$ cat src/rtl/hedios_pkg.sv
// rtl/hedios_pkg.sv - Hedios endpoint command codes, packet widths and tx arbiter FSM encoding
package hedios_pkg;

  localparam int HEDIOS_CMD_W  = 8;
  localparam int HEDIOS_DATA_W = 32;

  typedef logic [HEDIOS_CMD_W-1:0]  hedios_cmd_t;
  typedef logic [HEDIOS_DATA_W-1:0] hedios_data_t;

  localparam hedios_cmd_t HDC_NOP       = 8'h00;
  localparam hedios_cmd_t HDC_REG_WRITE = 8'h01;
  localparam hedios_cmd_t HDC_REG_READ  = 8'h02;
  localparam hedios_cmd_t HDC_STATUS    = 8'h03;
  localparam hedios_cmd_t HDC_DATA      = 8'h04;
  localparam hedios_cmd_t HDC_IRQ       = 8'h05;

  localparam logic [1:0] ST_IDLE = 2'd0;
  localparam logic [1:0] ST_PUSH = 2'd1;
  localparam logic [1:0] ST_GAP  = 2'd2;

endpackage

$ cat src/rtl/hedios_rr_picker.sv
// rtl/hedios_rr_picker.sv - round-robin pick over ports 1..REQ_COUNT-1 starting at rr_ptr
module hedios_rr_picker #(
  parameter int REQ_COUNT = 4,
  parameter int PTR_W     = $clog2(REQ_COUNT)
) (
  input  logic [REQ_COUNT-1:0] req_mask,
  input  logic [PTR_W-1:0]     rr_ptr,
  output logic                 valid,
  output logic [PTR_W-1:0]     index
);

  logic [PTR_W-1:0] w_cand;

  // Port 0 never takes part; candidates walk rr_ptr, rr_ptr+1, ... wrapping inside 1..REQ_COUNT-1.
  always_comb begin
    valid  = 1'b0;
    index  = '0;
    w_cand = '0;
    for (int off = 0; off < REQ_COUNT - 1; off++) begin
      w_cand = PTR_W'((int'(rr_ptr) + REQ_COUNT - 2 + off) % (REQ_COUNT - 1) + 1);
      if (!valid && req_mask[w_cand]) begin
        valid = 1'b1;
        index = w_cand;
      end
    end
  end

endmodule

$ cat src/rtl/hedios_tx_arbiter.sv
// rtl/hedios_tx_arbiter.sv - arbitrates requester packets into the Hedios serial tx queue
module hedios_tx_arbiter
  import hedios_pkg::*;
#(
  parameter int REQ_COUNT = 4
) (
  input  logic                                     clk,
  input  logic                                     rst_n,
  input  logic [REQ_COUNT-1:0]                     req,
  input  logic [REQ_COUNT-1:0]                     req_lock,
  input  logic [REQ_COUNT-1:0][HEDIOS_CMD_W-1:0]   req_command,
  input  logic [REQ_COUNT-1:0][HEDIOS_DATA_W-1:0]  req_data,
  output logic [REQ_COUNT-1:0]                     ack,
  input  logic                                     tx_full,
  output logic [HEDIOS_CMD_W-1:0]                  tx_command,
  output logic [HEDIOS_DATA_W-1:0]                 tx_data,
  output logic                                     tx_push_packet,
  output logic                                     busy
);

  localparam int PTR_W = $clog2(REQ_COUNT);

  logic [1:0]               r_state;
  logic [PTR_W-1:0]         r_rr_ptr;
  logic [PTR_W-1:0]         r_winner;
  logic                     r_lock_valid;
  logic [PTR_W-1:0]         r_lock_idx;
  logic [REQ_COUNT-1:0]     r_ack;
  logic                     r_push;
  logic [HEDIOS_CMD_W-1:0]  r_cmd;
  logic [HEDIOS_DATA_W-1:0] r_data;
  logic                     r_busy;

  logic                     w_rr_valid;
  logic [PTR_W-1:0]         w_rr_index;
  logic                     w_lock_active;
  logic                     w_grant;
  logic [PTR_W-1:0]         w_grant_idx;
  logic [REQ_COUNT-1:0]     w_grant_onehot;
  logic [PTR_W-1:0]         w_rr_next;
  logic [1:0]               w_state_nxt;
  logic                     w_lock_valid_nxt;
  logic [PTR_W-1:0]         w_lock_idx_nxt;
  logic                     w_busy_nxt;

  hedios_rr_picker #(
    .REQ_COUNT (REQ_COUNT),
    .PTR_W     (PTR_W)
  ) u_rr_picker (
    .req_mask (req),
    .rr_ptr   (r_rr_ptr),
    .valid    (w_rr_valid),
    .index    (w_rr_index)
  );

  // A lock only counts while its owner still asks for both the packet and the burst.
  assign w_lock_active  = r_lock_valid && req[r_lock_idx] && req_lock[r_lock_idx];
  assign w_grant        = !tx_full && (w_lock_active || req[0] || w_rr_valid);
  assign w_grant_idx    = w_lock_active ? r_lock_idx : (req[0] ? '0 : w_rr_index);
  assign w_grant_onehot = REQ_COUNT'(1) << w_grant_idx;
  assign w_rr_next      = (r_winner == PTR_W'(REQ_COUNT - 1)) ? PTR_W'(1) : r_winner + 1'b1;

  always_comb begin
    w_state_nxt      = r_state;
    w_lock_valid_nxt = r_lock_valid;
    w_lock_idx_nxt   = r_lock_idx;
    case (r_state)
      ST_IDLE: begin
        if (!w_lock_active) w_lock_valid_nxt = 1'b0;
        if (w_grant)        w_state_nxt      = ST_PUSH;
      end
      ST_PUSH: begin
        w_state_nxt      = ST_GAP;
        w_lock_valid_nxt = req_lock[r_winner];
        w_lock_idx_nxt   = r_winner;
      end
      ST_GAP:  w_state_nxt = ST_IDLE;
      default: w_state_nxt = ST_IDLE;
    endcase
    w_busy_nxt = (w_state_nxt != ST_IDLE) || w_lock_valid_nxt;
  end

  always_ff @(posedge clk or negedge rst_n) begin
    if (!rst_n) begin
      r_state      <= ST_IDLE;
      r_rr_ptr     <= PTR_W'(1);
      r_winner     <= '0;
      r_lock_valid <= 1'b0;
      r_lock_idx   <= '0;
      r_ack        <= '0;
      r_push       <= 1'b0;
      r_cmd        <= '0;
      r_data       <= '0;
      r_busy       <= 1'b0;
    end else begin
      r_state      <= w_state_nxt;
      r_lock_valid <= w_lock_valid_nxt;
      r_lock_idx   <= w_lock_idx_nxt;
      r_busy       <= w_busy_nxt;
      r_push       <= 1'b0;
      r_ack        <= '0;
      case (r_state)
        ST_IDLE: begin
          if (w_grant) begin
            r_winner <= w_grant_idx;
            r_push   <= 1'b1;
            r_ack    <= w_grant_onehot;
            r_cmd    <= req_command[w_grant_idx];
            r_data   <= req_data[w_grant_idx];
          end
        end
        ST_PUSH: begin
          if (r_winner != '0) r_rr_ptr <= w_rr_next;
        end
        default: ;
      endcase
    end
  end

  assign ack            = r_ack;
  assign tx_push_packet = r_push;
  assign tx_command     = r_cmd;
  assign tx_data        = r_data;
  assign busy           = r_busy;

endmodule

$ cat config.mk
export PLATFORM = ihp-sg13g2
export DESIGN_NAME = hedios_tx_arbiter
export DESIGN_NICKNAME = d
export VERILOG_FILES = /design/src/rtl/hedios_pkg.sv /design/src/rtl/hedios_rr_picker.sv /design/src/rtl/hedios_tx_arbiter.sv
export SDC_FILE = /design/constraint.sdc
export NUM_CORES = 1
export LEC_CHECK = 0
export BUFFER_PORTS_ARGS = -buffer_cell sg13g2_buf_2
export CAP_MARGIN = 40
export CORE_MARGIN = 24
export CORE_UTILIZATION = 46
export CTS_CLUSTER_SIZE = 5
export DETAILED_ROUTE_END_ITERATION = 6
export PLACE_DENSITY = 0.79
export SLEW_MARGIN = 20
export SYNTH_ARGS = -nofsm -noshare
export SYNTH_HDL_FRONTEND = slang
export SYNTH_SLANG_ARGS = --single-unit
export TNS_END_PERCENT = 1
$ cat constraint.sdc
create_clock -name clk -period 1.4 [get_ports clk]
set_input_delay 0.28 -clock clk [delete_from_list [all_inputs] [get_ports clk]]
set_output_delay 0.28 -clock clk [all_outputs]
set_load 0.02 [all_outputs]
==> results.md <==
- Nets: 651
- Maximum clock frequency: 740.4 MHz
- Vias per cell: 5.598
- Gr usage total: 0.08305
- DP Wirelength: 14.59 mm
- Max-fanout violation count: 0
- Unrepaired setup endpoints after global routing: true
- Clock Latency Late Sink: 0.23 ns
- Initial Util: 0.4778
- Top-area cell type share of the netlist area: 0.4440
- Dominant cell type by area after synthesis: dfrbpq_1
- Initial antenna violation count: 0
- Clock Pin Slew Worst Setup and Hold Paths: 0.05 ns
- Input/output buffers: 216
- R2R setup slack: 0.05 ns
- Routability congestion estimate: 0.6161
- CP max FO: 8
- Complex-gate fraction of the synthesized area: 0.01918
- Drt first pass iters: 4
- Post-synth top flop: dfrbpq_1
- Slew headroom: 0.8918
- Final WL: 16.73 mm
- Power Dens Cells: 873.8 mW/mm^2
- Type of origin of the critical path: flip-flop
- Tmin final: 1.351 ns
- First-pass GRT wire length: 23.44 mm
- Final Util: 0.6783
- Worst vdd ir: 11.72 mV
- Average wire per standard cell: 34.84 microns
- Setup TNS: 0 ns
- Simple-gate share of the synthesized area: 0.05633
- Commonest non-fill, non-tap cell in the layout: buf_2
- Total number of vias: 2,687
- MaxCap Viol Count: 0
- Multiplexer area fraction after synthesis: 0.3968
- Share of cells above drive strength 1: 0.5458
- CTS Buf Count: 9
- Slew Limit Fails: 0
- Worst slew pin tran: 0.2714 ns
- Die width: 161.8 microns
- Final setup viols: 0
- Clock Skew: 0.006179 ns
- CTS tree: done
- Growth of design area from synthesis to finish: 41.96%
- GR Overflow Total: 0
- CP arrival: 1.46 ns
- Core ar.: 0.01247 sq mm
- Largest net degree at the start of global routing: 9
- Cell Area, Synth: 0.005958 sq mm
- Dominant cells by area after synthesis: dfrbpq_1, mux4_1, mux2_1
- Required @ worst endpoint: 1.51 ns
- Antenna cells: 0
- Routed Antenna Nets: 0
- # clock sinks: 54
- N_taps: 0
- Register area share after synthesis: 0.4440
- Vias in the first global route: 3,048
- Syn. warnings: 1
- Hold Violations, Final: 0
- CTS Buffer Depth: 2
- Synth Net Count: 377
- # IOs: 217
- Largest family of logic cells by synthesized area: multiplexers
- Hold Crit Class: in2async
- Crit path kind: reg2reg
- Synth Instances: 206
- Iter 0 DRT Violations: 142
- Syn avg cell area: 28.92 sq um
- Root Driver: buf_4
- Xor and xnor area share after synthesis: 0
- Status: complete, no violations
- Yosys cell types: 28
- Row count: 29
- Leak: 327.1 nW
- Die Ht: 161.8 microns
- CTS H-tree lvls: 3
- Most frequent cells in the layout: buf_2, dfrbpq_1, mux2_1
- #FFs+latches synth: 54
- DR DRC count: 0
- Die area: 0.02618 sq mm
- Final worst path period share: 0.9648
- CP Capture Type: flip-flop
-- report_power, final --
group          internal (mW)  switching, mW  total (mW)
Sequential              3.03          0.271        3.30
Clock                  0.241          0.312       0.554
Combinational           2.19           1.35        3.53
-- registers in the layout (all words and copies together) (netlist names), 2 cells and up --
signal      cells
ack             4
r_lock_idx      2
r_rr_ptr        2
r_winner        2
tx_command      8
tx_data        32
-- timing repair --
item,CTS,global route
hold buffers,0,0
resized for setup,2,12
setup endpoints to repair,33,36
setup buffers,1,5
pin swaps,2,3
-- layout make-up --
cell class | instances | area, sq um
multi-input cells | 132 | 2821
fillers | 563 | 4012
clock buffers | 9 | 130.6
inverters | 5 | 29.03
clock inverters | 2 | 10.89
repair buffers | 278 | 2816
flip-flops and latches | 54 | 2651
-- metrics by stage --
stage	hold slack [ns]	cells	area (sq um)	power, mW	setup WS (ns)
after floorplan	0.2813	206	5958	5.712	0.09919
after global placement	0.3077	462	8170	6.675	-0.1411
after detailed placement	0.3085	463	8178	6.756	-0.1226
after CTS	0.2831	475	8332	7.308	-0.002789
after global routing	0.2691	480	8459	7.733	-0.04036
final	0.2872	480	8459	7.392	0.04929
-- synthesized netlist by cell type, types with 2 or more instances --
| cell type | instances |
|---|---|
| inv_1 | 4 |
| a21oi_1 | 3 |
| nand3b_1 | 3 |
| dfrbpq_1 | 54 |
| buf_1 | 4 |
| nor2b_1 | 2 |
| nor2_1 | 6 |
| mux4_1 | 41 |
| mux2_1 | 42 |
| and3_1 | 2 |
| o21ai_1 | 7 |
| buf_16 | 9 |
| nor3_1 | 4 |
| and2_1 | 2 |
| mux2_2 | 2 |
| nand2_1 | 4 |
| nand3_1 | 6 |
-- worst paths after layout --
path / cells after the start / from / endpoint
max: 8 / r_lock_idx[1] / tx_data[21]
min: 1 / rst_n / busy
max in group asynchronous: 3 / rst_n / tx_data[24]
min reg2reg: 1 / tx_data[8] / tx_data[8]
max reg2reg: 8 / r_lock_idx[1] / tx_data[21]
min in group clk: 1 / tx_data[8] / tx_data[8]
-- critical path, stage by stage, from the launching register on --
cell	delay, ns
dfrbpq_2	0.20
nand3b_1	0.12
a21o_1	0.14
nand3_1	0.04
and3_2	0.19
buf_8	0.12
buf_16	0.09
mux4_1	0.22
mux2_1	0.11
-- metal layers --
metal / wire length [microns] / part of all wire / vias to the layer above / GRT usage
Metal5: 0 / 0 / - / 0
Metal4: 201 / 0.012 / 0 / 0
Metal3: 7475 / 0.45 / 42 / 0.1350
Metal2: 9047 / 0.54 / 1193 / 0.2049
Metal1: - / - / 1452 / -
-- logic make-up (layout without fill, tap and decap cells) --
kind of cell | count (synthesis) | after routing
buf+inv | 20 | 294
simple gates | 35 | 35
flops | 54 | 54
mux | 85 | 85
compound gates | 12 | 12
Power figures use the tool's default switching activity.
